This design was run with a modified .lib file in place of the original IHP SG13G2 PDK's. Gate delays, capacitances and power were changed (see the excerpt below), so these are not the results of the original IHP SG13G2. The PDK's .lef, .gds and wire RC files are unchanged.

$ cat src/rtl/irt_pkg.sv
// Shared types and sizes for the instruction register table with RAW dependency tracking.
// The table and the writer map are both sized from IRT_BS / IRT_REGNUM.
package irt_pkg;
    localparam int IRT_BS     = 16;
    localparam int IRT_REGNUM = 16;
    localparam int IDX_W      = $clog2(IRT_BS);
    localparam int REG_W      = $clog2(IRT_REGNUM);

    typedef logic [IDX_W-1:0] idx_t;
    typedef logic [REG_W-1:0] reg_t;

    typedef struct packed {
        logic              valid;
        reg_t              rd;
        reg_t              rs1;
        reg_t              rs2;
        logic [IRT_BS-1:0] dep;
    } entry_t;

    localparam reg_t REG_ZERO = '0;
endpackage

$ cat src/rtl/irt_writer_map.sv
// Youngest-writer map: per architectural register, whether a table slot will produce it and which one.
// Two combinational read ports, one insert write port and one conditional retire clear; r0 is never written.
module irt_writer_map
    import irt_pkg::*;
(
    input  logic clk,
    input  logic rst,
    input  logic flush,
    input  reg_t rd_a_reg,
    output logic rd_a_valid,
    output idx_t rd_a_idx,
    input  reg_t rd_b_reg,
    output logic rd_b_valid,
    output idx_t rd_b_idx,
    input  logic wr_en,
    input  reg_t wr_reg,
    input  idx_t wr_idx,
    input  logic clr_en,
    input  reg_t clr_reg,
    input  idx_t clr_idx
);

    logic [IRT_REGNUM-1:0] wv_q, wv_d;
    idx_t                  widx_q [IRT_REGNUM];
    idx_t                  widx_d [IRT_REGNUM];

    assign rd_a_valid = wv_q[rd_a_reg];
    assign rd_a_idx   = widx_q[rd_a_reg];
    assign rd_b_valid = wv_q[rd_b_reg];
    assign rd_b_idx   = widx_q[rd_b_reg];

    // The write is applied after the clear so a same-cycle insert of the same register wins.
    always_comb begin
        wv_d   = wv_q;
        widx_d = widx_q;
        if (flush) begin
            wv_d = '0;
        end else begin
            if (clr_en && wv_q[clr_reg] && (widx_q[clr_reg] == clr_idx)) begin
                wv_d[clr_reg] = 1'b0;
            end
            if (wr_en && (wr_reg != REG_ZERO)) begin
                wv_d[wr_reg]   = 1'b1;
                widx_d[wr_reg] = wr_idx;
            end
        end
        wv_d[0] = 1'b0;
    end

    always_ff @(posedge clk or posedge rst) begin
        if (rst) begin
            wv_q <= '0;
            for (int r = 0; r < IRT_REGNUM; r++) begin
                widx_q[r] <= '0;
            end
        end else begin
            wv_q   <= wv_d;
            widx_q <= widx_d;
        end
    end

endmodule

$ cat src/rtl/irt_dep_table.sv
// Instruction register table: slot storage, RAW dependency masks, readiness and occupancy.
// Optional IRT_FLUSH_EN adds a flush input that empties the table, overriding same-cycle insert/retire.
module irt_dep_table
    import irt_pkg::*;
#(
    parameter int BS     = IRT_BS,
    parameter int REGNUM = IRT_REGNUM
) (
    input  logic                      clk,
    input  logic                      rst,
`ifdef IRT_FLUSH_EN
    input  logic                      flush,
`endif
    input  logic                      ins_valid,
    output logic                      ins_ready,
    input  logic [$clog2(BS)-1:0]     ins_idx,
    input  logic [$clog2(REGNUM)-1:0] ins_rd,
    input  logic [$clog2(REGNUM)-1:0] ins_rs1,
    input  logic [$clog2(REGNUM)-1:0] ins_rs2,
    input  logic                      ret_valid,
    input  logic [$clog2(BS)-1:0]     ret_idx,
    input  logic [$clog2(BS)-1:0]     q_idx,
    output logic                      q_valid,
    output logic [$clog2(REGNUM)-1:0] q_rd,
    output logic [$clog2(REGNUM)-1:0] q_rs1,
    output logic [$clog2(REGNUM)-1:0] q_rs2,
    output logic [BS-1:0]             q_dep,
    output logic [BS-1:0]             entry_ready,
    output logic [$clog2(BS):0]       occupancy
);

    entry_t               slot_q [BS];
    entry_t               slot_d [BS];
    entry_t               look_q, look_d;
    logic [$clog2(BS):0]  occ_q, occ_d;
    logic                 flush_w;
    logic                 ins_fire, ret_fire;
    logic                 rs1_wv, rs2_wv;
    idx_t                 rs1_widx, rs2_widx;
    logic [BS-1:0]        new_dep;

`ifdef IRT_FLUSH_EN
    assign flush_w = flush;
`else
    assign flush_w = 1'b0;
`endif

    assign ins_ready = ~slot_q[ins_idx].valid & ~rst;
    assign ins_fire  = ins_valid & ins_ready;
    assign ret_fire  = ret_valid & slot_q[ret_idx].valid;

    irt_writer_map u_writer_map (
        .clk        (clk),
        .rst        (rst),
        .flush      (flush_w),
        .rd_a_reg   (ins_rs1),
        .rd_a_valid (rs1_wv),
        .rd_a_idx   (rs1_widx),
        .rd_b_reg   (ins_rs2),
        .rd_b_valid (rs2_wv),
        .rd_b_idx   (rs2_widx),
        .wr_en      (ins_fire),
        .wr_reg     (ins_rd),
        .wr_idx     (ins_idx),
        .clr_en     (ret_fire),
        .clr_reg    (slot_q[ret_idx].rd),
        .clr_idx    (ret_idx)
    );

    // Dependencies use the writer map before this edge's update; a retiring producer is bypassed.
    always_comb begin
        new_dep = '0;
        if ((ins_rs1 != REG_ZERO) && rs1_wv) new_dep[rs1_widx] = 1'b1;
        if ((ins_rs2 != REG_ZERO) && rs2_wv) new_dep[rs2_widx] = 1'b1;
        if (ret_fire)                        new_dep[ret_idx]  = 1'b0;
    end

    always_comb begin
        slot_d = slot_q;
        if (flush_w) begin
            for (int i = 0; i < BS; i++) begin
                slot_d[i].valid = 1'b0;
                slot_d[i].dep   = '0;
            end
        end else begin
            if (ret_fire) begin
                slot_d[ret_idx].valid = 1'b0;
                for (int i = 0; i < BS; i++) begin
                    slot_d[i].dep[ret_idx] = 1'b0;
                end
            end
            if (ins_fire) begin
                slot_d[ins_idx] = '{valid: 1'b1, rd: ins_rd, rs1: ins_rs1,
                                    rs2: ins_rs2, dep: new_dep};
            end
        end
    end

    always_comb begin
        occ_d = occ_q;
        if (flush_w) begin
            occ_d = '0;
        end else begin
            unique case ({ins_fire, ret_fire})
                2'b10:   occ_d = occ_q + 1'b1;
                2'b01:   occ_d = occ_q - 1'b1;
                default: occ_d = occ_q;
            endcase
        end
    end

    assign look_d = slot_q[q_idx];

    always_ff @(posedge clk or posedge rst) begin
        if (rst) begin
            for (int i = 0; i < BS; i++) begin
                slot_q[i] <= '0;
            end
            look_q <= '0;
            occ_q  <= '0;
        end else begin
            slot_q <= slot_d;
            look_q <= look_d;
            occ_q  <= occ_d;
        end
    end

    always_comb begin
        entry_ready = '0;
        for (int i = 0; i < BS; i++) begin
            entry_ready[i] = slot_q[i].valid & ~|slot_q[i].dep;
        end
    end

    assign q_valid   = look_q.valid;
    assign q_rd      = look_q.rd;
    assign q_rs1     = look_q.rs1;
    assign q_rs2     = look_q.rs2;
    assign q_dep     = look_q.dep;
    assign occupancy = occ_q;

endmodule

$ cat config.mk
export PLATFORM = ihp-sg13g2
export DESIGN_NAME = irt_dep_table
export DESIGN_NICKNAME = d
export VERILOG_FILES = /design/src/rtl/irt_pkg.sv /design/src/rtl/irt_writer_map.sv /design/src/rtl/irt_dep_table.sv
export SDC_FILE = /design/constraint.sdc
export NUM_CORES = 2
export LEC_CHECK = 0
export BUFFER_PORTS_ARGS = -buffer_cell sg13g2_buf_1
export CAP_MARGIN = 10
export CORE_ASPECT_RATIO = 0.5
export CORE_MARGIN = 20
export CORE_UTILIZATION = 35
export DETAILED_ROUTE_END_ITERATION = 7
export LIB_FILES = /design/modified/sg13g2_stdcell_typ_1p20V_25C.lib
export PLACE_DENSITY = 0.58
export SYNTH_ARGS = -nofsm -noshare
export SYNTH_HDL_FRONTEND = slang
export SYNTH_SLANG_ARGS = --single-unit
$ cat constraint.sdc
create_clock -name clk -period 7 [get_ports clk]
set_clock_uncertainty 0.1 [all_clocks]
set_input_delay 0 -clock clk [delete_from_list [all_inputs] [get_ports clk]]
set_output_delay 0 -clock clk [all_outputs]
set_load 0.01 [all_outputs]
$ cat ihp-sg13g2_excerpts/config.mk
# From ihp-sg13g2/config.mk (excerpt)
# The design's config.mk overrides what is set with ?=.
export DONT_USE_CELLS += \
sg13g2_lgcp_1 \
sg13g2_sighold \
sg13g2_slgcp_1 \
sg13g2_dfrbp_2
export MIN_ROUTING_LAYER    ?= Metal2
export MAX_ROUTING_LAYER    ?= Metal5
$ cat ihp-sg13g2_excerpts/tech.lef
# From ihp-sg13g2/lef/sg13g2_tech.lef (excerpt)
LAYER Metal2
  TYPE ROUTING ;
  DIRECTION VERTICAL ;
  PITCH 0.48 ;
  WIDTH 0.20 ;
END Metal2
LAYER Metal3
  TYPE ROUTING ;
  DIRECTION HORIZONTAL ;
  PITCH 0.42 ;
  WIDTH 0.20 ;
END Metal3
LAYER Metal4
  TYPE ROUTING ;
  DIRECTION VERTICAL ;
  PITCH 0.48 ;
  WIDTH 0.20 ;
END Metal4
LAYER Metal5
  TYPE ROUTING ;
  DIRECTION HORIZONTAL ;
  PITCH 0.42 ;
  WIDTH 0.20 ;
END Metal5
# From ihp-sg13g2/lef/sg13g2_stdcell.lef (excerpt)
SITE CoreSite
  CLASS CORE ;
  SIZE 0.48 BY 3.78 ;
END CoreSite
$ cat ihp-sg13g2_excerpts/setRC.tcl
# From ihp-sg13g2/setRC.tcl (excerpt)
# kohm/um and pF/um, for estimates until the routed wires are extracted.
set_layer_rc -layer Metal2 -resistance 2.53519E-03 -capacitance 1.69121E-04
set_layer_rc -layer Metal3 -resistance 1.54329E-03 -capacitance 1.82832E-04
set_layer_rc -layer Metal4 -resistance 6.31424E-04 -capacitance 1.66454E-04
set_layer_rc -layer Metal5 -resistance 6.84051E-04 -capacitance 8.57431E-05
set_wire_rc -signal -resistance 2.07259E-03 -capacitance 1.73072E-04
set_wire_rc -clock -resistance 2.48603E-03 -capacitance 1.44812E-04
$ cat ihp-sg13g2_excerpts/modified/cells.lib
/* modified .lib (not the original values) */
/* An excerpt, not the whole library; the values are the modified ones that the flow read. It holds,
   for a selection of cell families, the type with the most instances after synthesis. It also
   covers part of the worst setup path after layout. Delay tables are given for some arcs of that
   path, cut to the rows and columns near its slews and loads. Further tables are examples, with
   their first few index points only. Everything else is left out. */
/* /design/modified/sg13g2_stdcell_typ_1p20V_25C.lib (modified) */
library (sg13g2_stdcell_typ_1p20V_25C) {
  delay_model : table_lookup;
  capacitive_load_unit (1,pf);
  leakage_power_unit : "1pW";
  time_unit : "1ns";
  voltage_unit : "1V";
  nom_voltage : 1.2;
  power_lut_template (POWER_7x7ds1) {
    variable_1 : input_transition_time;
    variable_2 : total_output_net_capacitance;
  }
  lu_table_template (TIMING_DELAY_7x7ds1) {
    variable_1 : input_net_transition;
    variable_2 : total_output_net_capacitance;
  }
  power_lut_template (passive_POWER_7x1ds1) {
    variable_1 : input_transition_time;
  }
  cell (sg13g2_a22oi_1) {
    area : 10.8486;
    cell_leakage_power : 137.476;
    pin (Y) {
      direction : "output";
      function : "!((A1*A2)+(B1*B2))";
      timing () {
        related_pin : "A1";
        timing_sense : negative_unate;
        timing_type : combinational;
        cell_rise (TIMING_DELAY_7x7ds1) {
          index_1 ("0.0186, 0.0966");
          index_2 ("0.001, 0.0234");
          values ( \
            "0.0319044, 0.109474", \
            "0.0483965, 0.129125" \
          );
        }
      }
    }
    pin (A1) {
      direction : "input";
      capacitance : 0.00350708;
      rise_capacitance : 0.00348104;
      fall_capacitance : 0.00353311;
    }
    pin (A2) {
      direction : "input";
      capacitance : 0.00349813;
      rise_capacitance : 0.00355618;
      fall_capacitance : 0.00344009;
    }
    pin (B1) {
      direction : "input";
      capacitance : 0.00343279;
      rise_capacitance : 0.00358781;
      fall_capacitance : 0.00327779;
    }
    pin (B2) {
      direction : "input";
      capacitance : 0.00340739;
      rise_capacitance : 0.00347903;
      fall_capacitance : 0.00333576;
    }
  }
  cell (sg13g2_and2_1) {
    area : 9.072;
    pin (X) {
      direction : "output";
      function : "(A*B)";
      timing () {
        related_pin : "B";
        timing_sense : positive_unate;
        timing_type : combinational;
        cell_rise (TIMING_DELAY_7x7ds1) {
          index_1 ("0.0186, 0.0966");
          index_2 ("0.001, 0.0234");
          values ( \
            "0.0403927, 0.079633", \
            "0.0580157, 0.097706" \
          );
        }
      }
    }
    pin (A) {
      direction : "input";
      capacitance : 0.0019832;
      rise_capacitance : 0.00198461;
      fall_capacitance : 0.00198178;
    }
    pin (B) {
      direction : "input";
      capacitance : 0.00197817;
      rise_capacitance : 0.00201981;
      fall_capacitance : 0.00193654;
    }
  }
  cell (sg13g2_and3_1) {
    area : 12.7008;
    cell_leakage_power : 104.13;
    pin (X) {
      direction : "output";
      function : "(A*B*C)";
    }
    pin (A) {
      direction : "input";
      capacitance : 0.00197786;
      rise_capacitance : 0.00197231;
      fall_capacitance : 0.00198341;
    }
    pin (B) {
      direction : "input";
      capacitance : 0.00196124;
      rise_capacitance : 0.00199409;
      fall_capacitance : 0.00192839;
    }
    pin (C) {
      direction : "input";
      capacitance : 0.00196753;
      rise_capacitance : 0.00200976;
      fall_capacitance : 0.00192531;
    }
  }
  cell (sg13g2_buf_2) {
    area : 9.072;
    cell_leakage_power : 152.498;
    pin (X) {
      direction : "output";
      function : "A";
    }
    pin (A) {
      direction : "input";
      capacitance : 0.00293357;
      rise_capacitance : 0.00298256;
      fall_capacitance : 0.00288458;
    }
  }
  cell (sg13g2_dfrbpq_1) {
    area : 48.9888;
    cell_leakage_power : 678.986;
    pin (Q) {
      direction : "output";
      function : "IQ";
      timing () {
        related_pin : "CLK";
        timing_sense : non_unate;
        timing_type : rising_edge;
        cell_rise (TIMING_DELAY_7x7ds1) {
          index_1 ("0.0186, 0.0966, 0.174");
          index_2 ("0.001, 0.0234");
          values ( \
            "0.143807, 0.203832", \
            "0.178372, 0.238926", \
            "0.201988, 0.26243" \
          );
        }
      }
    }
    pin (CLK) {
      direction : "input";
      capacitance : 0.00285277;
      rise_capacitance : 0.00305843;
      fall_capacitance : 0.00261283;
      internal_power () {
        rise_power (passive_POWER_7x1ds1) {
          index_1 ("0.0186, 0.0966, 0.174");
          values ( \
            "0.00729089, 0.00703593, 0.00705335" \
          );
        }
      }
    }
    pin (D) {
      direction : "input";
      capacitance : 0.00146221;
      rise_capacitance : 0.00145182;
      fall_capacitance : 0.00147261;
    }
    pin (RESET_B) {
      direction : "input";
      capacitance : 0.00523926;
      rise_capacitance : 0.00524949;
      fall_capacitance : 0.00523073;
    }
    ff (IQ,IQN) {
      clear : "RESET_B'";
      clocked_on : "CLK";
      next_state : "D";
    }
  }
  cell (sg13g2_dlygate4sd3_1) {
    area : 16.3296;
    pin (X) {
      direction : "output";
      function : "A";
      timing () {
        related_pin : "A";
        timing_sense : positive_unate;
        timing_type : combinational;
        cell_rise (TIMING_DELAY_7x7ds1) {
          index_1 ("0.0186, 0.0966");
          index_2 ("0.001, 0.0234");
          values ( \
            "0.189778, 0.232625", \
            "0.212118, 0.254986" \
          );
        }
      }
    }
    pin (A) {
      direction : "input";
      capacitance : 0.00168196;
      rise_capacitance : 0.00166114;
      fall_capacitance : 0.00170279;
    }
  }
  cell (sg13g2_inv_1) {
    area : 5.4432;
    cell_leakage_power : 44.7323;
    pin (Y) {
      direction : "output";
      function : "!(A)";
      timing () {
        related_pin : "A";
        timing_sense : negative_unate;
        timing_type : combinational;
        cell_rise (TIMING_DELAY_7x7ds1) {
          index_1 ("0.0186, 0.0966");
          index_2 ("0.001, 0.0234");
          values ( \
            "0.0106936, 0.0441464", \
            "0.0207134, 0.0662371" \
          );
        }
      }
    }
    pin (A) {
      direction : "input";
      capacitance : 0.00226529;
      rise_capacitance : 0.00230617;
      fall_capacitance : 0.00222441;
    }
  }
  cell (sg13g2_mux2_1) {
    area : 18.144;
    cell_leakage_power : 231.559;
    pin (X) {
      direction : "output";
      function : "(!S*A0)+(S*A1)";
      internal_power () {
        related_pin : "S";
        rise_power (POWER_7x7ds1) {
          index_1 ("0.0186, 0.0966");
          index_2 ("0.001, 0.0234, 0.039");
          values ( \
            "0.00635374, 0.00662016, 0.00663941", \
            "0.0062898, 0.00654271, 0.00658359" \
          );
        }
      }
    }
    pin (A0) {
      direction : "input";
      capacitance : 0.00319763;
      rise_capacitance : 0.00324646;
      fall_capacitance : 0.00314879;
    }
    pin (A1) {
      direction : "input";
      capacitance : 0.0033173;
      rise_capacitance : 0.00336594;
      fall_capacitance : 0.00326867;
    }
    pin (S) {
      direction : "input";
      capacitance : 0.00580786;
      rise_capacitance : 0.00586108;
      fall_capacitance : 0.00575463;
    }
  }
  cell (sg13g2_mux4_1) {
    area : 38.1024;
    pin (X) {
      direction : "output";
      function : "(A0*(!S0*!S1))+(A1*(S0*!S1))+(A2*(!S0*S1))+(A3*(S0*S1))";
      timing () {
        related_pin : "A3";
        timing_sense : positive_unate;
        timing_type : combinational;
        cell_fall (TIMING_DELAY_7x7ds1) {
          index_1 ("0.0186, 0.0966, 0.174");
          index_2 ("0.001, 0.0234");
          values ( \
            "0.142466, 0.209651", \
            "0.167849, 0.234917", \
            "0.188531, 0.256052" \
          );
        }
      }
    }
    pin (A0) {
      direction : "input";
      capacitance : 0.00319976;
      rise_capacitance : 0.00324976;
      fall_capacitance : 0.00314976;
    }
    pin (A1) {
      direction : "input";
      capacitance : 0.0031737;
      rise_capacitance : 0.00322063;
      fall_capacitance : 0.00312678;
    }
    pin (A2) {
      direction : "input";
      capacitance : 0.00319821;
      rise_capacitance : 0.00324622;
      fall_capacitance : 0.00315019;
    }
    pin (A3) {
      direction : "input";
      capacitance : 0.00326923;
      rise_capacitance : 0.0033159;
      fall_capacitance : 0.00322255;
    }
    pin (S0) {
      direction : "input";
      capacitance : 0.0094861;
      rise_capacitance : 0.0113053;
      fall_capacitance : 0.00766693;
    }
    pin (S1) {
      direction : "input";
      capacitance : 0.00577076;
      rise_capacitance : 0.00583429;
      fall_capacitance : 0.00570722;
    }
  }
  cell (sg13g2_nand2_1) {
    area : 7.2576;
    cell_leakage_power : 73.9335;
    pin (Y) {
      direction : "output";
      function : "!(A*B)";
    }
    pin (A) {
      direction : "input";
      capacitance : 0.00236646;
      rise_capacitance : 0.00240066;
      fall_capacitance : 0.00233226;
    }
    pin (B) {
      direction : "input";
      capacitance : 0.00244206;
      rise_capacitance : 0.00253874;
      fall_capacitance : 0.00234536;
    }
  }
  cell (sg13g2_nand2_2) {
    area : 10.8864;
    pin (Y) {
      direction : "output";
      function : "!(A*B)";
      timing () {
        related_pin : "B";
        timing_sense : negative_unate;
        timing_type : combinational;
        cell_fall (TIMING_DELAY_7x7ds1) {
          index_1 ("0.0186, 0.0966, 0.174");
          index_2 ("0.001, 0.0468");
          values ( \
            "0.0268318, 0.106548", \
            "0.0458844, 0.136122", \
            "0.056581, 0.161362" \
          );
        }
      }
    }
    pin (A) {
      direction : "input";
      capacitance : 0.00458513;
      rise_capacitance : 0.00466106;
      fall_capacitance : 0.0045092;
    }
    pin (B) {
      direction : "input";
      capacitance : 0.00468477;
      rise_capacitance : 0.00488089;
      fall_capacitance : 0.00448864;
    }
  }
  cell (sg13g2_nor2_1) {
    area : 7.2576;
    cell_leakage_power : 63.0219;
    pin (Y) {
      direction : "output";
      function : "!(A+B)";
      internal_power () {
        related_pin : "B";
        rise_power (POWER_7x7ds1) {
          index_1 ("0.0186, 0.0966, 0.174");
          index_2 ("0.001, 0.0234");
          values ( \
            "0.00154586, 0.001835", \
            "0.00148813, 0.00165971", \
            "0.00159477, 0.0016444" \
          );
        }
      }
    }
    pin (A) {
      direction : "input";
      capacitance : 0.00276702;
      rise_capacitance : 0.00274108;
      fall_capacitance : 0.00279295;
    }
    pin (B) {
      direction : "input";
      capacitance : 0.00265634;
      rise_capacitance : 0.00272342;
      fall_capacitance : 0.00258926;
    }
  }
  cell (sg13g2_nor3_1) {
    area : 9.072;
    pin (Y) {
      direction : "output";
      function : "!(A+B+C)";
      timing () {
        related_pin : "B";
        timing_sense : negative_unate;
        timing_type : combinational;
        cell_rise (TIMING_DELAY_7x7ds1) {
          index_1 ("0.0186, 0.0966");
          index_2 ("0.001, 0.0234, 0.039, 0.0648, 0.108");
          values ( \
            "0.0663358, 0.251253, 0.378444, 0.587894, 0.938779", \
            "0.0897291, 0.277971, 0.405504, 0.615623, 0.967135" \
          );
        }
      }
    }
    pin (A) {
      direction : "input";
      capacitance : 0.00273999;
      rise_capacitance : 0.00270282;
      fall_capacitance : 0.00277716;
    }
    pin (B) {
      direction : "input";
      capacitance : 0.00275026;
      rise_capacitance : 0.00274151;
      fall_capacitance : 0.00275901;
    }
    pin (C) {
      direction : "input";
      capacitance : 0.00263787;
      rise_capacitance : 0.00270832;
      fall_capacitance : 0.00256742;
    }
  }
  cell (sg13g2_o21ai_1) {
    area : 9.072;
    cell_leakage_power : 86.1152;
    pin (Y) {
      direction : "output";
      function : "!((A1+A2)*B1)";
      timing () {
        related_pin : "A1";
        timing_sense : negative_unate;
        timing_type : combinational;
        cell_rise (TIMING_DELAY_7x7ds1) {
          index_1 ("0.0186, 0.0966");
          index_2 ("0.001, 0.0234, 0.039");
          values ( \
            "0.0340892, 0.11405, 0.168802", \
            "0.0486276, 0.130576, 0.185473" \
          );
        }
      }
    }
    pin (A1) {
      direction : "input";
      capacitance : 0.00337155;
      rise_capacitance : 0.00346418;
      fall_capacitance : 0.00327892;
    }
    pin (A2) {
      direction : "input";
      capacitance : 0.0033406;
      rise_capacitance : 0.00352754;
      fall_capacitance : 0.00315366;
    }
    pin (B1) {
      direction : "input";
      capacitance : 0.00320963;
      rise_capacitance : 0.00329962;
      fall_capacitance : 0.00311964;
    }
  }
  cell (sg13g2_or2_1) {
    area : 9.072;
    cell_leakage_power : 111.448;
    pin (X) {
      direction : "output";
      function : "(A+B)";
      timing () {
        related_pin : "A";
        timing_sense : positive_unate;
        timing_type : combinational;
        cell_rise (TIMING_DELAY_7x7ds1) {
          index_1 ("0.0186, 0.0966, 0.174");
          index_2 ("0.001, 0.0234");
          values ( \
            "0.0310017, 0.0672876", \
            "0.0514417, 0.0880154", \
            "0.0646234, 0.101675" \
          );
        }
      }
    }
    pin (A) {
      direction : "input";
      capacitance : 0.00274031;
      rise_capacitance : 0.00272982;
      fall_capacitance : 0.00275079;
    }
    pin (B) {
      direction : "input";
      capacitance : 0.0025498;
      rise_capacitance : 0.00260735;
      fall_capacitance : 0.00249225;
    }
  }
  cell (sg13g2_xnor2_1) {
    area : 14.5152;
    cell_leakage_power : 155.814;
    pin (Y) {
      direction : "output";
      function : "!(A^B)";
      timing () {
        related_pin : "A";
        timing_sense : non_unate;
        timing_type : combinational;
        cell_rise (TIMING_DELAY_7x7ds1) {
          index_1 ("0.0186, 0.0966");
          index_2 ("0.001, 0.0234, 0.039");
          values ( \
            "0.0402531, 0.137947, 0.204497", \
            "0.060634, 0.161751, 0.22857" \
          );
        }
      }
    }
    pin (A) {
      direction : "input";
      capacitance : 0.00427256;
      rise_capacitance : 0.00429778;
      fall_capacitance : 0.00424734;
    }
    pin (B) {
      direction : "input";
      capacitance : 0.00386712;
      rise_capacitance : 0.0038833;
      fall_capacitance : 0.00385093;
    }
  }
}
The following results are with the modified .lib, not the original.
* Yosys cells after proc, flatten, opt, wreduce, memory -nomap -nowiden
Index checks and enable logic that the tools add are counted.
** Word-level totals
- Bits in registers :: 577
- Output and inout port bits :: 51
- Input bits :: 28
- Word-level logic and storage cells :: 280
** Cells by class
- Bitwise logic cells :: 50
- Eq/ne operators :: 3
- Multiplexer cells :: 51
- Add/sub/neg operators :: 2
- Reductions and logical operators :: 49
- Order comparisons :: 22
** Operators by type and width (count)
- bitwise mux 464 bit :: 2
- two-way mux 464 bit :: 2
- binary-select mux 29 bit (select 4 bit) :: 3
- bitwise AND 16 bit :: 18
- OR reduction 16 bit :: 16
- demux 29 bit (select 4 bit) :: 2
- two-way mux 29 bit :: 8
- two-way mux 16 bit :: 5
- bitwise mux 64 bit :: 1
- binary-select mux 4 bit (select 4 bit) :: 3
- >= comparator 5 bit (second input constant) :: 7
- less-than comparator 4 x 5 -> 1 bit (second input constant) :: 7
- NOT 4 -> 5 bit :: 7
- NOT 16 bit :: 2
- OR 16 bit :: 2
- two-way mux 4 bit :: 7
- demux 1 bit (select 4 bit) :: 5
- >= comparator 4 x 1 -> 1 bit (second input constant) :: 5
- bitwise AND 1 bit :: 19
- demux 4 bit (select 4 bit) :: 1
- logical NOT 1 bit :: 16
- less-than comparator 5 x 1 -> 1 bit (second input constant) :: 3
- logical AND 1 bit :: 13
- binary-select mux 1 bit (select 4 bit) :: 3
- 10 further kinds :: 20

* Logic depth before layout (Yosys ltp)
- Depth in word-level cells :: 15
- Mapped depth :: 15
- Depth with buffers taken out :: 9

* Hierarchy
A second synthesis with hierarchy kept.
** Second synthesis, totals
- Cells, all modules :: 2395
- Area total of the unflattened synthesis :: 54601.9 sq um
** By module, submodules not included
- irt_dep_table :: cells an instance 1978, times used 1, area an instance 45477.9 sq um, seq. area each 24396.4 sq um
- irt_writer_map :: cells an instance 417, times used 1, area an instance 9124.1 sq um, seq. area each 3674.2 sq um

* Worst setup path after synthesis
OpenSTA, ideal clock, no wires.
- Path kind :: reg2reg
- Start point :: register slot_q[53] (netlist bit)
- End point :: register u_writer_map.wv_q[2]
- Data required time :: 6.790 ns
- Setup slack :: 5.678 ns
- Data arrival time :: 1.112 ns
- Cell stages (with the launch flop) :: 13
- Setup time :: 0.110 ns
- Path buffers :: 4
- Cell sequence :: dfrbpq_1 mux4_1 mux4_1 buf_4 buf_16 mux4_1 a22oi_1 nand3b_1 a221oi_1 and4_1 buf_8 buf_16 a22oi_1
** Between the ends
- Cells in the longest elaborated chain, start to end :: 12
- Elaborated cells between the ends (all ways) :: 22
** RTL lines
- start: declaration :: line irt_dep_table.sv:32 : entry_t slot_q [BS];
- start signal: assignment :: line irt_dep_table.sv:122 : slot_q <= slot_d;
- binary-select mux 29 bit (select 4 bit) * :: line irt_dep_table.sv:66 : .clr_reg (slot_q[ret_idx].rd),
- two-way mux 29 bit (not written as such) * (2 in a row) :: line irt_dep_table.sv:66
- less-than comparator 4 x 5 -> 1 bit (not written as such) (tied with other cells) :: line irt_writer_map.sv:40 : wv_d[clr_reg] = 1'b0;
- logical AND 1 bit (not written as such) or binary-select mux 4 bit (select 4 bit) (tied branches) :: line irt_writer_map.sv:40, irt_writer_map.sv:39
- two-way mux 1 bit (not written as such) or two-way mux 4 bit (tied branches) :: line irt_writer_map.sv:40, irt_writer_map.sv:39
- demux 1 bit (select 4 bit) or two-way mux 4 bit (tied branches) :: line irt_writer_map.sv:40, irt_writer_map.sv:39
- NOT 16 bit (no line) or == test 4 bit (tied branches)
- bitwise AND 16 bit (no line) or logical AND 1 bit (tied branches)
- two-way mux 16 bit * :: line irt_writer_map.sv:39 : if (clr_en && wv_q[clr_reg] && (widx_q[clr_reg] == clr_idx)) begin
- OR 16 bit (no line)
- two-way mux 16 bit * :: line irt_writer_map.sv:42 : if (wr_en && (wr_reg != REG_ZERO)) begin
- net u_writer_map.wv_d[2] :: line irt_writer_map.sv:23 : logic [IRT_REGNUM-1:0] wv_q, wv_d;
- end signal: assignment :: line irt_writer_map.sv:57 : wv_q <= wv_d;
- end: declaration :: line irt_writer_map.sv:23
Mark *: on every way through the listed nets, which the timed path passes. The rest lies on a longest branch. The select of a mux whose other input is x is not followed.
A chain may end at the register's enable or synchronous reset.

* Use of the excerpt's cells after synthesis
** Instances and area
- dfrbpq_1 :: count 573, area of all instances 28070.6 sq um
- nor2_1 :: count 547, area of all instances 3969.9 sq um
- nor3_1 :: count 274, area of all instances 2485.7 sq um
- mux2_1 :: count 241, area of all instances 4372.7 sq um
- mux4_1 :: count 227, area of all instances 8649.2 sq um
- buf_2 :: count 112, area of all instances 1016.1 sq um
- nand2_1 :: count 81, area of all instances 587.9 sq um
- o21ai_1 :: count 68, area of all instances 616.9 sq um
- inv_1 :: count 56, area of all instances 304.8 sq um
- a22oi_1 :: count 33, area of all instances 358.0 sq um
- and3_1 :: count 16, area of all instances 203.2 sq um
- and2_1 :: count 11, area of all instances 99.8 sq um
- or2_1 :: count 7, area of all instances 63.5 sq um
- xnor2_1 :: count 4, area of all instances 58.1 sq um
- nand2_2 :: count 1, area of all instances 10.9 sq um
- other types (19) :: count 334, area of all instances 3752.2 sq um
- total :: count 2585, area of all instances 54619.5 sq um

* Slew, load and delay along the final worst setup path
Extracted parasitics: loads include the wires, and delays are computed at the effective capacitance, not at the whole load.
** Start of the path
- Path kind :: in2reg
- Input arrival :: 0.0000 ns
** Arc by arc
- dlygate4sd3_1 :: arc A -> X, transitions rise -> rise, input wire delay 0.0001 ns, slew at the input 0.0001 ns, fanout 1, load capacitance 0.0148 pF, cell delay 0.2108 ns, output arrival 0.2108 ns
- buf_1 :: arc A -> X, transitions rise -> rise, input wire delay 0.0003 ns, slew at the input 0.0432 ns, fanout 8, load capacitance 0.0308 pF, cell delay 0.0804 ns, output arrival 0.2915 ns
- buf_1 :: arc A -> X, transitions rise -> rise, input wire delay 0.0005 ns, slew at the input 0.0721 ns, fanout 5, load capacitance 0.0517 pF, cell delay 0.1191 ns, output arrival 0.4111 ns
- mux4_1 :: arc S0 -> X, transitions rise -> fall, input wire delay 0.0005 ns, slew at the input 0.1183 ns, fanout 1, load capacitance 0.0070 pF, cell delay 0.2184 ns, output arrival 0.6300 ns
- mux4_1 :: arc A3 -> X, transitions fall -> fall, input wire delay 0.0001 ns, slew at the input 0.0410 ns, fanout 1, load capacitance 0.0101 pF, cell delay 0.1769 ns, output arrival 0.8070 ns
- nor2_2 :: arc B -> Y, transitions fall -> rise, input wire delay 0.0002 ns, slew at the input 0.0487 ns, fanout 2, load capacitance 0.0074 pF, cell delay 0.0556 ns, output arrival 0.8628 ns
- and2_1 :: arc B -> X, transitions rise -> rise, input wire delay 0.0000 ns, slew at the input 0.0480 ns, fanout 4, load capacitance 0.0181 pF, cell delay 0.0769 ns, output arrival 0.9397 ns
- nand2_2 :: arc B -> Y, transitions rise -> fall, input wire delay 0.0002 ns, slew at the input 0.0477 ns, fanout 4, load capacitance 0.0172 pF, cell delay 0.0634 ns, output arrival 1.0033 ns
- nor3_1 :: arc B -> Y, transitions fall -> rise, input wire delay 0.0001 ns, slew at the input 0.0551 ns, fanout 7, load capacitance 0.1033 pF, cell delay 0.9124 ns, output arrival 1.9158 ns
- buf_1 :: arc A -> X, transitions rise -> rise, input wire delay 0.0040 ns, slew at the input 1.1954 ns, fanout 8, load capacitance 0.0491 pF, cell delay 0.2076 ns, output arrival 2.1274 ns
- buf_1 :: arc A -> X, transitions rise -> rise, input wire delay 0.0009 ns, slew at the input 0.1157 ns, fanout 7, load capacitance 0.0391 pF, cell delay 0.1087 ns, output arrival 2.2370 ns
- nor2_1 :: arc B -> Y, transitions rise -> fall, input wire delay 0.0009 ns, slew at the input 0.0907 ns, fanout 1, load capacitance 0.0033 pF, cell delay 0.0457 ns, output arrival 2.2836 ns
- nor3_1 :: arc B -> Y, transitions fall -> rise, input wire delay 0.0000 ns, slew at the input 0.0290 ns, fanout 1, load capacitance 0.0048 pF, cell delay 0.1013 ns, output arrival 2.3849 ns
** End of the path
- Data arrival time :: 2.3849 ns
- Data required time :: 6.9478 ns
- Setup slack :: 4.5629 ns

The following results are with the modified .lib, not the original.
==> run_results.csv <==
group,metric,value,unit
run_status,outcome,"finished with violations",
run_status,violations,"max-fanout violations",
synth,synthesis.instances,2585,
cts,cts_tree,"built",
synth,seq_area_frac_synth,0.514,
sta,slew_viol_final,0,
cts,htreeDepth,4,
worst_setup_path,path_class,"input pin to flop",
global_route,grt_overflow,0,
layout,final_common_cell,"dfrbpq_1",
sta,max_freq,0.410,GHz
synth,synth.avg_cell_area,21.1,um^2
floorplanning,io_pins,79,
floorplanning,initial_core_util,0.355,
routing,route.detailed.drc,0,
layout,nets,2852,
routing,wl_metal3,61.4,mm
placement,place.gp.congestion,0.515,
worst_setup_path,r2r-start,"slot_q[347]",
worst_setup_path,arrival,2.38,ns
floorplanning,die_h,319,um
cts,cts_made_buffers,89,
routing,dr.pass1.iters,5,
pwr,finalPower,8.63,mW
worst_setup_path,r2r_cells,10,
routing,drt_iter0_drc,1206,
worst_setup_path,rrSetupSlack,4.65,ns
routing,dr_wl_metal4,4.69,mm
floorplanning,rows,73,
global_route,grt_pass1_vias,22648,
worst_setup_path,crit_end,"slot_q[174]",
worst_setup_path,cp_max_fo,8,
worst_hold_path,hold_path.class,"input pin to flop",
cts,clock-sinks,573,
routing,drt-total-wl,127,mm
layout,final_area,0.0592,mm^2
layout,areaGrowthSynthToFinish,8.46,%
global_route,grt_pass1_wl,186,mm
routing,drt-metal2-wl,60.7,mm
cts,post-cts-setup-buffers,0,
layout,layout_common_cells,"573 x dfrbpq_1, 547 x nor2_1, 430 x buf_1",
layout,insertedDiodeCount,0,
routing,drtAntennaViolNets,0,
routing,via_count,21491,
synth,netlist_area,0.0546,mm^2
worst_setup_path,setup.worst_path.start,"ins_idx[0]",
cts,clk_latency,0.18,ns
floorplanning,core-area,0.154,mm^2
placement,dp_cells,2719,
routing,wl_per_cell,44.9,um
sta,worstMarginPinSlew,1.20,ns
worst_hold_path,min_path_cells,4,
cts,cts_buffer_depth,3,
worst_setup_path,worstSetupStartpointType,"input pin",
worst_setup_path,rr_endpoint,"slot_q[174]",
routing,top_layer,"Metal5",
global_route,grt_usage,0.0843,
floorplanning,die_w,599,um
sta,fin_tns_setup,0,ns
sta,slew_headroom,0.523,
global_route,antenna_found_initial,3,
floorplanning,num_tap_cells,0,
pwr,power_leakage,4510,nW
pwr,power_density,146,mW/mm^2
sta,drv_fanout,1,
sta,period_share,0.348,
placement,io_buffers,78,
layout,drive_gt1_frac,0.0392,
placement,place_area,0.0546,mm^2
routing,viasPerCell,7.59,
sta,setup_viol,0,
sta,hold_viol,0,
sta,fin_crit,2.44,ns
floorplanning,die_area,0.191,mm^2
synth,synthTopCellsByArea,"dfrbpq_1 51%, mux4_1 16%, mux2_1 8.0%",
synth,synthDominantCellAreaShare,0.514,
synth,ys_seq_elements,573,
pwr,peakVddDrop,1.63,mV
synth,yosysWarningCount,1,
worst_setup_path,end_kind,"flop",
synth,synth_top_cell_by_area,"dfrbpq_1",
placement,post-dp-hpwl,97.9,mm
global_route,grt_max_degree,17,
synth,synth_nets,2613,
sta,rsz0062_at_grt,"no",
worst_setup_path,crit_required,6.95,ns
flow_run,drv_cap,0,
cts,clk_pin_slew,0.01,ns
cts,clock-root-buffer,"buf_16",
layout,utilization,0.385,
layout,final_cell_count_no_fill,2831,
synth,ys_types,34,
[metrics by stage]
step	worst slack, ns	hold WS (ns)
2_1_floorplan	1.61	-0.0730
3_3_place_gp	4.69	0.0677
3_5_place_dp	4.66	0.0670
4_1_cts	4.70	0.00516
5_1_grt	4.49	0.0284
6_report	4.56	0.0398
[layout make-up]
cell class	count	area [um^2]
Clock buffer	97	4400
Clock inverter	1	10.9
Fill cell	9046	94800
Inverter	56	305
Multi-Input combinational cell	1660	23100
Sequential cell	573	28100
Timing Repair Buffer	444	3350
[synthesized netlist by cell type (all sizes together)]
cell,n
or2,7
and2,11
nor2b,20
mux4,227
buf,296
a221oi,4
mux2,241
xnor2,4
dfrbpq,573
nand3,8
a21oi,4
nor3,278
a22oi,33
nor4,68
nand3b,4
nand2,82
inv,56
xor2,3
a21o,1
and4,1
nor2,551
nand2b,11
nand4,18
o21ai,68
and3,16
[power by group]
part	internal, mW	switching [mW]
Sequential	3.76	0.471
Combinational	0.653	0.839
Clock	1.82	1.08
Total	6.23	2.39
[cells by family (layout without fill, tap and decap cells)]
group           Yosys count  in the layout  synth area share
simple gates           1075           1075             0.163
flops                   573            573             0.514
compound gates          110            110            0.0199
xor+xnor                  7              7           0.00186
mux                     468            468             0.238
buf+inv                 352            598            0.0630
[what timing repair did]
| item | 4_1_cts | 5_1_grt |
|---|---|---|
| hold buffers | 14 | 0 |
| resized for setup | 0 | 0 |
| endpoints found under the hold margin | 76 | 0 |
| setup endpoints to repair | 0 | 0 |
[critical path: stages]
cell           delay [ns]
dlygate4sd3_1        0.21
buf_1                0.08
buf_1                0.12
mux4_1               0.22
mux4_1               0.18
nor2_2               0.06
and2_1               0.08
nand2_2              0.06
nor3_1               0.91
buf_1                0.21
buf_1                0.11
nor2_1               0.05
nor3_1               0.10
[worst min-delay path by stage]
stage	start	endpoint	slack [ns]
6_report	ins_valid	occupancy[0]	0.04
5_1_grt	ins_valid	occupancy[0]	0.03
4_1_cts	ins_valid	slot_q[115]	0.005
3_5_place_dp	rst	ins_ready	0.07
3_3_place_gp	rst	ins_ready	0.07
2_1_floorplan	rst	ins_ready	-0.07
[sequential cells by signal (all words and copies together), names as in the netlist]
signal	flops
slot_q	464
u_writer_map.widx_q	60
q_dep	16
u_writer_map.wv_q	15
occupancy	5
q_rd	4
q_rs1	4
q_rs2	4
q_valid	1
[routing by layer]
layer	global-route usage	up-vias
Metal5	0.000157	-
Metal4	0.00327	20
Metal3	0.147	554
Metal2	0.191	10589
Metal1	-	10328
Power figures use the tool's default switching activity.
